<file path="src/rtl/tx_uart_pkg.sv">
// Shared types and constants for the FIFO-buffered UART transmitter.
package tx_uart_pkg;

    typedef enum logic [2:0] {
        StIdle,
        StStart,
        StData,
        StParity,
        StStop
    } tx_state_e;

    localparam logic [1:0] PAR_NONE = 2'd0;
    localparam logic [1:0] PAR_EVEN = 2'd1;
    localparam logic [1:0] PAR_ODD  = 2'd2;

    // Frame data-bit count from the 2-bit data_bits code (0 => 5 .. 3 => 8).
    function automatic logic [3:0] frame_nbits(input logic [1:0] code);
        return 4'd5 + {2'b00, code};
    endfunction

    function automatic logic parity_enabled(input logic [1:0] mode);
        return (mode == PAR_EVEN) || (mode == PAR_ODD);
    endfunction

endpackage

</file>
<file path="src/rtl/tx_uart_sync_fifo.sv">
// Synchronous FIFO with wrapping pointers and a registered occupancy count.
module tx_uart_sync_fifo #(
    parameter int unsigned DATA_W = 8,
    parameter int unsigned DEPTH  = 4
) (
    input  logic                     clk,
    input  logic                     reset,
    input  logic                     push_i,
    input  logic [DATA_W-1:0]        wdata_i,
    input  logic                     pop_i,
    output logic [DATA_W-1:0]        rdata_o,
    output logic                     full_o,
    output logic                     empty_o,
    output logic [$clog2(DEPTH):0]   level_o
);

    localparam int unsigned PTR_W = $clog2(DEPTH);
    localparam logic [PTR_W:0] FULL_LVL = (PTR_W + 1)'(DEPTH);

    logic [DATA_W-1:0] mem_q [DEPTH];
    logic [PTR_W-1:0]  wr_ptr_q, wr_ptr_d;
    logic [PTR_W-1:0]  rd_ptr_q, rd_ptr_d;
    logic [PTR_W:0]    level_q, level_d;
    logic              do_push, do_pop;

    // Full/empty come from the registered level only, so a same-cycle pop never frees a slot.
    assign full_o  = (level_q == FULL_LVL);
    assign empty_o = (level_q == '0);
    assign level_o = level_q;
    assign rdata_o = mem_q[rd_ptr_q];

    assign do_push = push_i & ~full_o;
    assign do_pop  = pop_i & ~empty_o;

    always_comb begin
        wr_ptr_d = wr_ptr_q;
        rd_ptr_d = rd_ptr_q;
        level_d  = level_q;
        if (do_push) begin
            wr_ptr_d = wr_ptr_q + PTR_W'(1);
        end
        if (do_pop) begin
            rd_ptr_d = rd_ptr_q + PTR_W'(1);
        end
        unique case ({do_push, do_pop})
            2'b10:   level_d = level_q + (PTR_W + 1)'(1);
            2'b01:   level_d = level_q - (PTR_W + 1)'(1);
            default: level_d = level_q;
        endcase
    end

    always_ff @(posedge clk) begin
        if (reset) begin
            wr_ptr_q <= '0;
            rd_ptr_q <= '0;
            level_q  <= '0;
        end else begin
            wr_ptr_q <= wr_ptr_d;
            rd_ptr_q <= rd_ptr_d;
            level_q  <= level_d;
        end
    end

    always_ff @(posedge clk) begin
        if (do_push && !reset) begin
            mem_q[wr_ptr_q] <= wdata_i;
        end
    end

endmodule

</file>
<file path="src/rtl/tx_uart_fifo.sv">
// FIFO-buffered UART transmitter with configurable frame format and back-to-back frames.
module tx_uart_fifo
    import tx_uart_pkg::*;
#(
    parameter int unsigned DATA_W     = 8,
    parameter int unsigned FIFO_DEPTH = 4,
    parameter int unsigned DIV_W      = 16
) (
    input  logic                          clk,
    input  logic                          reset,
    input  logic [DIV_W-1:0]              div,
    input  logic [1:0]                    data_bits,
    input  logic [1:0]                    parity,
    input  logic                          stop2,
    input  logic                          valid,
    input  logic [DATA_W-1:0]             tx_data,
    output logic                          ready,
    output logic                          tx_out,
    output logic                          busy,
    output logic                          empty,
    output logic [$clog2(FIFO_DEPTH):0]   level,
    output logic                          tx_done
);

    localparam int unsigned IDX_W    = $clog2(DATA_W);
    localparam logic [3:0]  MAX_BITS = 4'(DATA_W);

    logic              fifo_pop;
    logic [DATA_W-1:0] fifo_rdata;
    logic              fifo_full;
    logic              fifo_empty;

    tx_uart_sync_fifo #(
        .DATA_W (DATA_W),
        .DEPTH  (FIFO_DEPTH)
    ) u_fifo (
        .clk     (clk),
        .reset   (reset),
        .push_i  (valid),
        .wdata_i (tx_data),
        .pop_i   (fifo_pop),
        .rdata_o (fifo_rdata),
        .full_o  (fifo_full),
        .empty_o (fifo_empty),
        .level_o (level)
    );

    tx_state_e         state_q, state_d;
    logic [DIV_W-1:0]  cnt_q, cnt_d;
    logic [IDX_W-1:0]  idx_q, idx_d;
    logic [IDX_W-1:0]  last_idx_q, last_idx_d;
    logic              stop_half_q, stop_half_d;
    logic [DATA_W-1:0] data_q, data_d;
    logic [DIV_W-1:0]  div_q, div_d;
    logic [1:0]        par_q, par_d;
    logic              stop2_q, stop2_d;
    logic              tx_out_q, tx_out_d;
    logic              tx_done_q, tx_done_d;

    logic              sym_last;
    logic              start_frame;
    logic [3:0]        nbits_cfg;
    logic [DATA_W-1:0] data_masked;
    logic              par_bit;

    assign sym_last = (cnt_q == div_q - DIV_W'(1));

    always_comb begin
        nbits_cfg = frame_nbits(data_bits);
        if (nbits_cfg > MAX_BITS) begin
            nbits_cfg = MAX_BITS;
        end
    end

    always_comb begin
        for (int i = 0; i < int'(DATA_W); i++) begin
            data_masked[i] = data_q[i] & (IDX_W'(i) <= last_idx_q);
        end
        par_bit = (^data_masked) ^ (par_q == PAR_ODD);
    end

    always_comb begin
        state_d     = state_q;
        idx_d       = idx_q;
        last_idx_d  = last_idx_q;
        stop_half_d = stop_half_q;
        data_d      = data_q;
        div_d       = div_q;
        par_d       = par_q;
        stop2_d     = stop2_q;
        tx_out_d    = 1'b1;
        tx_done_d   = 1'b0;
        start_frame = 1'b0;
        fifo_pop    = 1'b0;

        unique case (state_q)
            StIdle: begin
                if (!fifo_empty) begin
                    start_frame = 1'b1;
                end
            end
            StStart: begin
                tx_out_d = 1'b0;
                if (sym_last) begin
                    state_d = StData;
                    idx_d   = '0;
                end
            end
            StData: begin
                tx_out_d = data_q[idx_q];
                if (sym_last) begin
                    if (idx_q == last_idx_q) begin
                        state_d     = parity_enabled(par_q) ? StParity : StStop;
                        stop_half_d = 1'b0;
                    end else begin
                        idx_d = idx_q + IDX_W'(1);
                    end
                end
            end
            StParity: begin
                tx_out_d = par_bit;
                if (sym_last) begin
                    state_d     = StStop;
                    stop_half_d = 1'b0;
                end
            end
            StStop: begin
                if (sym_last) begin
                    if (!stop2_q || stop_half_q) begin
                        tx_done_d = 1'b1;
                        if (!fifo_empty) begin
                            start_frame = 1'b1;
                        end else begin
                            state_d = StIdle;
                        end
                    end else begin
                        stop_half_d = 1'b1;
                    end
                end
            end
            default: state_d = StIdle;
        endcase

        // Frame setup shared by IDLE and the back-to-back path out of STOP.
        if (start_frame) begin
            fifo_pop   = 1'b1;
            state_d    = StStart;
            data_d     = fifo_rdata;
            div_d      = (div == '0) ? DIV_W'(1) : div;
            par_d      = parity;
            stop2_d    = stop2;
            last_idx_d = IDX_W'(nbits_cfg - 4'd1);
        end

        if (state_q == StIdle || sym_last) begin
            cnt_d = '0;
        end else begin
            cnt_d = cnt_q + DIV_W'(1);
        end
    end

    // tx_out and tx_done are registered, so the line trails the FSM state by one cycle.
    always_ff @(posedge clk) begin
        if (reset) begin
            state_q     <= StIdle;
            cnt_q       <= '0;
            idx_q       <= '0;
            last_idx_q  <= '0;
            stop_half_q <= 1'b0;
            data_q      <= '0;
            div_q       <= DIV_W'(1);
            par_q       <= PAR_NONE;
            stop2_q     <= 1'b0;
            tx_out_q    <= 1'b1;
            tx_done_q   <= 1'b0;
        end else begin
            state_q     <= state_d;
            cnt_q       <= cnt_d;
            idx_q       <= idx_d;
            last_idx_q  <= last_idx_d;
            stop_half_q <= stop_half_d;
            data_q      <= data_d;
            div_q       <= div_d;
            par_q       <= par_d;
            stop2_q     <= stop2_d;
            tx_out_q    <= tx_out_d;
            tx_done_q   <= tx_done_d;
        end
    end

    assign tx_out  = tx_out_q;
    assign tx_done = tx_done_q;
    assign ready   = ~fifo_full;
    assign empty   = fifo_empty;
    assign busy    = (state_q != StIdle) | ~fifo_empty;

endmodule

</file>
<file path="config.mk">
export PLATFORM = ihp-sg13g2
export DESIGN_NAME = tx_uart_fifo
export DESIGN_NICKNAME = d
export VERILOG_FILES = /design/src/rtl/tx_uart_pkg.sv /design/src/rtl/tx_uart_sync_fifo.sv /design/src/rtl/tx_uart_fifo.sv
export SDC_FILE = /design/constraint.sdc
export NUM_CORES = 1
export LEC_CHECK = 0
export ABC_AREA = 1
export BUFFER_PORTS_ARGS = -buffer_cell sg13g2_buf_4
export CELL_PAD_IN_SITES_DETAIL_PLACEMENT = 1
export CELL_PAD_IN_SITES_GLOBAL_PLACEMENT = 2
export CORE_AREA = 22 22 177 180
export DETAILED_ROUTE_END_ITERATION = 7
export DIE_AREA = 0 0 199 202
export PLACE_DENSITY = 0.85
export SYNTH_ARGS = -nofsm -noshare
export SYNTH_HDL_FRONTEND = slang
export SYNTH_SLANG_ARGS = --single-unit
export TNS_END_PERCENT = 100
</file>
<file path="constraint.sdc">
create_clock -name clk -period 2.3 [get_ports clk]
set_input_delay 0.23 -clock clk [delete_from_list [all_inputs] [get_ports clk]]
set_output_delay 0.23 -clock clk [all_outputs]
set_load 0.1 [all_outputs]
</file>
==> impl_metrics.json, run 1 <==
{
  "status": "finished, violations left",
  "violations": "fanout limit",
  "hold_class": "in2reg",
  "grt_pass1_vias": 4830,
  "final_net_count": 870,
  "drtAntennaViolNets": 0,
  "fin_crit_ps": 2262,
  "instances_no_fill": 838,
  "cts_buffers": 17,
  "crit_path_end_kind": "register",
  "gr-usage-all-layers_pct": 6.507,
  "max_slew_margin_pct": 89.58,
  "synth-seq-cells": 94,
  "syn-instance-count": 643,
  "ir_drop_uv": 11740,
  "clk_latency_ps": 300,
  "diodes": 0,
  "cts_buffer_depth": 2,
  "ys_seq_area_share_pct": 50.15,
  "finalHoldWorstSlack_ps": 98.05,
  "htreeDepth": 4,
  "wl_per_cell_um": 23.24,
  "clock_power_share_pct": 22.1,
  "p_leak_uw": 0.7382,
  "drt_iter0_markers": 217,
  "dp_hpwl_mm": 15.02,
  "seqPwrFrac_pct": 44.9,
  "grt_overflow": 0,
  "switchingPower_uw": 2022,
  "crit_arrival_ps": 2440,
  "drc": 0,
  "internal_power_uw": 4993,
  "grt_pass1_wl_mm": 30.40,
  "grt_max_degree": 17,
  "worst_slack_ps": 38.48,
  "cts_sinks": 94,
  "synthToLayoutAreaGrowth_pct": 29.50,
  "start_kind": "register",
  "dpl_cell_area_um2": 10510,
  "wl_mm": 19.48,
  "fmax_mhz": 442.2,
  "p_sw_share_pct": 28.83,
  "dieArea_um2": 40200,
  "core_area_um2": 23950,
  "io_pins": 40,
  "rsz0062_at_grt": "yes",
  "vias": 4548,
  "holdBufCountCts": 0,
  "drive_gt1_share_pct": 14.80,
  "grt_antenna_before_repair": 0,
  "hold_viol": 0,
  "finalMaxSlewViolations": 0,
  "power_frac_comb_pct": 32.9,
  "ys.flop_type": "dfrbpq_1",
  "start_util_pct": 38.34,
  "timing.final.crit_share_pct": 98.33,
  "cts_root_buf": "buf_8",
  "avgSynthCellArea_um2": 14.28,
  "path_max_fanout": 8,
  "synth_area_um2": 9183,
  "fillerInstances": 1714,
  "crit_required_ps": 2480,
  "dr.pass1.iters": 4,
  "worst_pin_slew_ps": 261.2,
  "dp.cells": 791,
  "die-width_um": 199,
  "tapCellCount": 0,
  "placement_rows": 41,
  "design_area_um2": 11890,
  "drv_fanout": 1,
  "cts_tree": "built",
  "gp_congestion": 0.4833,
  "power_density_nw_per_um2": 590.0,
  "ys_warn_count": 1,
  "drv_cap": 0,
  "setup_violations": 0,
  "crit_type": "reg2reg",
  "portBuffers": 39,
  "path_clk_slew_ps": 30,
  "post-place-ws_ps": -122.8,
  "ys_types": 30,
  "fin_skew_ps": 4.427,
  "dieHeight_um": 202,
  "viasPerCell": 5.427
}
-- through the flow --
stage | total power, uW | utilization (%) | setup TNS, ps
floorplan | 4514 | - | 0
global placement | 4963 | 43.89 | 0
detailed placement | 5038 | 43.89 | -1868
CTS | 6644 | 47.38 | -48.52
global route | 7391 | 49.64 | -7050
finish | 7016 | 49.64 | 0
-- cell families after synthesis --
kind of cell	Yosys count	share of synthesized area, %
other	1	0.07904
buffers and inverters	117	8.299
AND/OR/NAND/NOR	267	23.83
AO/OA/AOI/OAI	143	14.32
XOR/XNOR	21	3.320
flip-flops	94	50.15
-- flip-flops by register name, indices dropped and copies added (netlist names) --
signal           cells
u_fifo.mem_q        32
cnt_q               16
div_q               16
data_q               8
idx_q                3
last_idx_q           3
state_q              3
u_fifo.level_o       3
par_q                2
u_fifo.rd_ptr_q      2
u_fifo.wr_ptr_q      2
stop2_q              1
stop_half_q          1
tx_done              1
tx_out               1
-- Yosys cell counts (6+ instances only) --
cell,instances,area [um2]
buf_1,19,137.9
o21ai_1,83,753.0
inv_1,89,484.4
nand4_1,13,141.5
nand2_2,6,65.32
nand2b_1,7,63.50
nand2_1,112,812.9
dfrbpq_1,94,4605
xnor2_1,20,290.3
nand3_1,28,254.0
nor2_1,58,420.9
nor3_1,27,244.9
a21oi_1,53,480.8
-- final timing paths --
kind         startpoint                 end  cells past startpoint  slack (ps)
max            div_q[0]           div_q[10]                     24          40
max reg2reg    div_q[0]           div_q[10]                     24          40
min               reset  u_fifo.rd_ptr_q[0]                      2         100
min reg2reg    cnt_q[0]            cnt_q[0]                      1         290
-- final cells by class --
type | instances | area (um2) | area share [%]
Clock buffer | 17 | 749.3 | 6.301
Sequential cell | 94 | 4609 | 38.75
Clock inverter | 2 | 10.89 | 0.09155
Multi-Input combinational cell | 431 | 3954 | 33.25
Tie cell | 94 | 682.2 | 5.737
Inverter | 90 | 502.6 | 4.226
Timing Repair Buffer | 110 | 1384 | 11.64
-- worst max-delay path, cell delays in order, from the launching register on --
cell and delay [ps]:
dfrbpq_2 190, nor2_2 70, buf_2 90, buf_1 80, xnor2_1 100, nand2_1 70, nand2_1 40, nand2_1 60
nor2_1 60, nand2_1 70, nor2_2 50, nand2_1 70, nor2_2 80, nand3_1 100, nor2_2 70, nand3_1 110
nor2_2 90, nand3_1 130, nand2_2 80, nand2_2 90, buf_8 120, buf_16 80, buf_8 70, o21ai_1 110
a21oi_1 60
-- timing repair --
action / CTS / global route
setup endpoints to repair: 35 / 57
setup buffers: 8 / 20
pin swaps: 10 / 28
gates resized for setup: 6 / 58
-- placed cells by master (no fill, tap or decap) --
| cell type | Yosys | final |
|---|---|---|
| nand2_1 | 112 | 107 |
| tiehi | 1 | 94 |
| dfrbpq_1 | 94 | 92 |
| inv_1 | 89 | 89 |
| o21ai_1 | 83 | 83 |
| a21oi_1 | 53 | 51 |
| nor2_1 | 58 | 48 |
| buf_1 | 19 | 48 |
| buf_4 | 5 | 43 |
| nand3_1 | 28 | 28 |
| xnor2_1 | 20 | 20 |
| buf_16 | 0 | 19 |
| nor3_1 | 27 | 17 |
| nand4_1 | 13 | 13 |
| nor3_2 | 2 | 12 |
| nor2_2 | 2 | 12 |
| nand2_2 | 6 | 11 |
| buf_8 | 2 | 10 |
| nand2b_1 | 7 | 7 |
| buf_2 | 1 | 7 |
| a22oi_1 | 5 | 5 |
| nor2b_2 | 1 | 3 |
| nor4_1 | 3 | 3 |
| inv_4 | 1 | 2 |
| a21oi_2 | 0 | 2 |
| nand3b_1 | 2 | 2 |
| nor2b_1 | 4 | 2 |
| dfrbpq_2 | 0 | 2 |
| inv_2 | 0 | 1 |
| or2_1 | 1 | 1 |
| xor2_1 | 1 | 1 |
| a221oi_1 | 1 | 1 |
| a21o_1 | 1 | 1 |
| and4_1 | 1 | 1 |
-- power by group through the flow --
stage                     combinational, uW  sequential [uW]  clock, uW
after global placement                 1810             3150          0
after floorplan                        1330             3180          0
after CTS                              1910             3150       1590
after global routing                   2550             3200       1650
final                                  2310             3150       1550
after detailed placement               1870             3170          0
-- routing by layer --
layer	track usage [%]	wire [um]	vias up
Metal2	16.69	11030	2040
Metal4	0	327	0
Metal3	10.02	8116	45
Metal1	-	-	2463
Metal5	0	0	-
(Power assumes the default switching activity.)
==> run 2: changes to the inputs <==
--- a/config.mk
+++ b/config.mk
@@ -6,6 +6,7 @@
 export NUM_CORES = 1
 export LEC_CHECK = 0
 export ABC_AREA = 1
+export ABC_CLOCK_PERIOD_IN_PS = 2300
 export BUFFER_PORTS_ARGS = -buffer_cell sg13g2_buf_4
 export CELL_PAD_IN_SITES_DETAIL_PLACEMENT = 1
 export CELL_PAD_IN_SITES_GLOBAL_PLACEMENT = 2
@@ -13,6 +14,7 @@
 export DETAILED_ROUTE_END_ITERATION = 7
 export DIE_AREA = 0 0 199 202
 export PLACE_DENSITY = 0.85
+export RECOVER_POWER = 100
 export SYNTH_ARGS = -nofsm -noshare
 export SYNTH_HDL_FRONTEND = slang
 export SYNTH_SLANG_ARGS = --single-unit
==> run 2 against run 1 <==
Against the previous run:
- the run still ends with fanout limit unresolved
- critical path depth is the same
- core utilization decreased by 0.24 points
- clock skew about the same
- sequential power hardly changed
- routed wire length is essentially flat
- first-iteration DRC count rose by 7.4%
- final area is 0.49% lower
- clock-buffer cell count did not move
- via count grew 0.29%
- sequential share of layout area increased by 0.19 points
- critical path type unchanged
- largest cell class unchanged
- highest routed layer unchanged
==> impl_metrics.json, run 2 (same netlist as run 1, synthesis figures left out) <==
{
  "dr.pass1.iters": 4,
  "ir_drop_uv": 10040,
  "power_density_nw_per_um2": 589.6,
  "grt_pass1_wl_mm": 30.40,
  "reg2reg_from": "div_q[0]",
  "cts_buffer_depth": 2,
  "drv_cap": 0,
  "hold_depth": 2,
  "finalMaxSlewViolations": 0,
  "layout_common_cells": "nand2_1 (107), tiehi (94), dfrbpq_1 (92)",
  "hold_viol": 0,
  "tapCellCount": 0,
  "grt_pass1_vias": 4830,
  "ff2ff_setup_slack_ps": 10,
  "grt_antenna_before_repair": 0,
  "worst_slack_ps": 10.86,
  "top_register": "u_fifo.mem_q",
  "drive_gt1_share_pct": 13.84,
  "max_slew_margin_pct": 82.39,
  "gp_congestion": 0.4833,
  "ff2ff_path_depth": 24,
  "cts_sinks": 94,
  "fin_skew_ps": 4.420,
  "synthToLayoutAreaGrowth_pct": 28.87,
  "viasPerCell": 5.443,
  "dieHeight_um": 202,
  "min_from": "reset",
  "hold_class": "in2reg",
  "vias": 4561,
  "ff_latch_area_um2": 4609,
  "crit_path_end_kind": "register",
  "crit_family": "simple AND/OR/NAND/NOR gates",
  "seqPwrFrac_pct": 45.2,
  "worstSetupStartpoint": "div_q[0]",
  "route.metal4.wl_um": 281,
  "cts_tree": "built",
  "instances_no_fill": 838,
  "final_net_count": 870,
  "fin_crit_ps": 2289,
  "dieArea_um2": 40200,
  "placement_rows": 41,
  "start_util_pct": 38.34,
  "largest_reg_flops": 32,
  "power_frac_comb_pct": 32.6,
  "post-place-ws_ps": -122.8,
  "path_clk_slew_ps": 30,
  "multi_input_area_um2": 3954,
  "final_common_cell": "nand2_1",
  "crit_type": "reg2reg",
  "portBuffers": 39,
  "die-width_um": 199,
  "reg_top3": "u_fifo.mem_q: 32 flops, cnt_q: 16 flops, div_q: 16 flops",
  "clk_latency_ps": 300,
  "io_pins": 40,
  "crit_arrival_ps": 2470,
  "rsz0062_at_grt": "yes",
  "status": "finished, violations left",
  "dp_hpwl_mm": 15.02,
  "drt_iter0_markers": 233,
  "grt_max_degree": 17,
  "finalCoreUtilization_pct": 49.40,
  "clock_power_share_pct": 22.3,
  "dpl_cell_area_um2": 10510,
  "p_sw_share_pct": 28.98,
  "crit_required_ps": 2480,
  "core_area_um2": 23950,
  "fillerInstances": 1720,
  "cts_buffers": 17,
  "cts_root_buf": "buf_8",
  "critPathSlowestCell": "dfrbpq_2",
  "slowest_delay_ps": 190,
  "drv_fanout": 1,
  "switchingPower_uw": 2021,
  "drtAntennaViolNets": 0,
  "internal_power_uw": 4954,
  "critPathBufInv": 5,
  "p_leak_uw": 0.7399,
  "design_area_um2": 11830,
  "min_to": "u_fifo.rd_ptr_q[0]",
  "wl_metal2_mm": 11.04,
  "grt_overflow": 0,
  "htreeDepth": 4,
  "timing.final.crit_share_pct": 99.53,
  "violations": "fanout limit",
  "wl_per_cell_um": 23.23,
  "holdBufCountCts": 0,
  "setup_violations": 0,
  "rr_endpoint": "div_q[10]",
  "cp_cell_sequence": "nor2_2, buf_2, buf_1, xnor2_1, nand2_1, nand2_1, nand2_1, nor2_1, nand2_1, nor2_2, nand2_1, nor2_2, nand3_1, nor2_2, nand3_1, nor2_2, nand3_1, nand2_2, nand2_2, buf_8, buf_16, buf_8, o21ai_1, a21oi_1",
  "diodes": 0,
  "wl_metal3_mm": 8.143,
  "fmax_mhz": 436.8,
  "worst_pin_slew_ps": 441.5,
  "wl_mm": 19.47,
  "path_max_fanout": 8,
  "drc": 0,
  "gr-usage-all-layers_pct": 6.507,
  "dp.cells": 791,
  "start_kind": "register"
}
==> run 2: cell type report <==
| type | instances | share of cell area [%] |
|---|---|---|
| Inverter | 90 | 4.247 |
| Timing Repair Buffer | 110 | 11.21 |
| Clock inverter | 2 | 0.09200 |
| Sequential cell | 94 | 38.95 |
| Tie cell | 94 | 5.765 |
| Clock buffer | 17 | 6.332 |
| Multi-Input combinational cell | 431 | 33.41 |
==> run 2: layer usage <==
metal / part of all wire [%] / track usage (%) / vias up
Metal5: 0 / 0 / -
Metal4: 1.4 / 0 / 0
Metal3: 42 / 10.02 / 48
Metal2: 57 / 16.69 / 2049
Metal1: - / - / 2464
==> run 2: timing repair <==
action                     4_1_cts  5_1_grt
setup endpoints to repair       35       57
pin swaps                       10       28
cloned                           0        0
resized for setup                6       58
setup buffers                    8       20
==> run 2: worst max-delay path by stage <==
stage | slack (ps) | cells after the start | end
after floorplan | 120 | 5 | state_q[0]
after global placement | 50 | 18 | data_q[1]
after detailed placement | -120 | 18 | data_q[1]
after CTS | -10 | 19 | div_q[2]
after global routing | -220 | 21 | div_q[2]
final | 10 | 24 | div_q[10]
==> run 2: power by group through the flow <==
stage	clock network [uW]	logic [uW]	registers [uW]
after floorplan	0	1330	3180
after global placement	0	1810	3150
after detailed placement	0	1870	3170
after CTS	1590	1910	3150
after global routing	1650	2510	3200
final	1550	2270	3150
==> run 2: worst reg2reg max path, delay by kind of cell, from the launching register on <==
family          cells  stage delay (ps)
compound gates      2              180
buf+inv             5              440
flops               1              190
simple gates       16             1260
xor+xnor            1              100
==> run 2: per-stage QoR <==
stage / TNS, ps / power [uW] / hold slack [ps]
floorplan: 0 / 4514 / 258.6
global placement: 0 / 4963 / 277.8
detailed placement: -1868 / 5038 / 283.6
CTS: -48.52 / 6644 / 80.73
global route: -7049 / 7353 / 82.71
finish: 0 / 6976 / 97.66
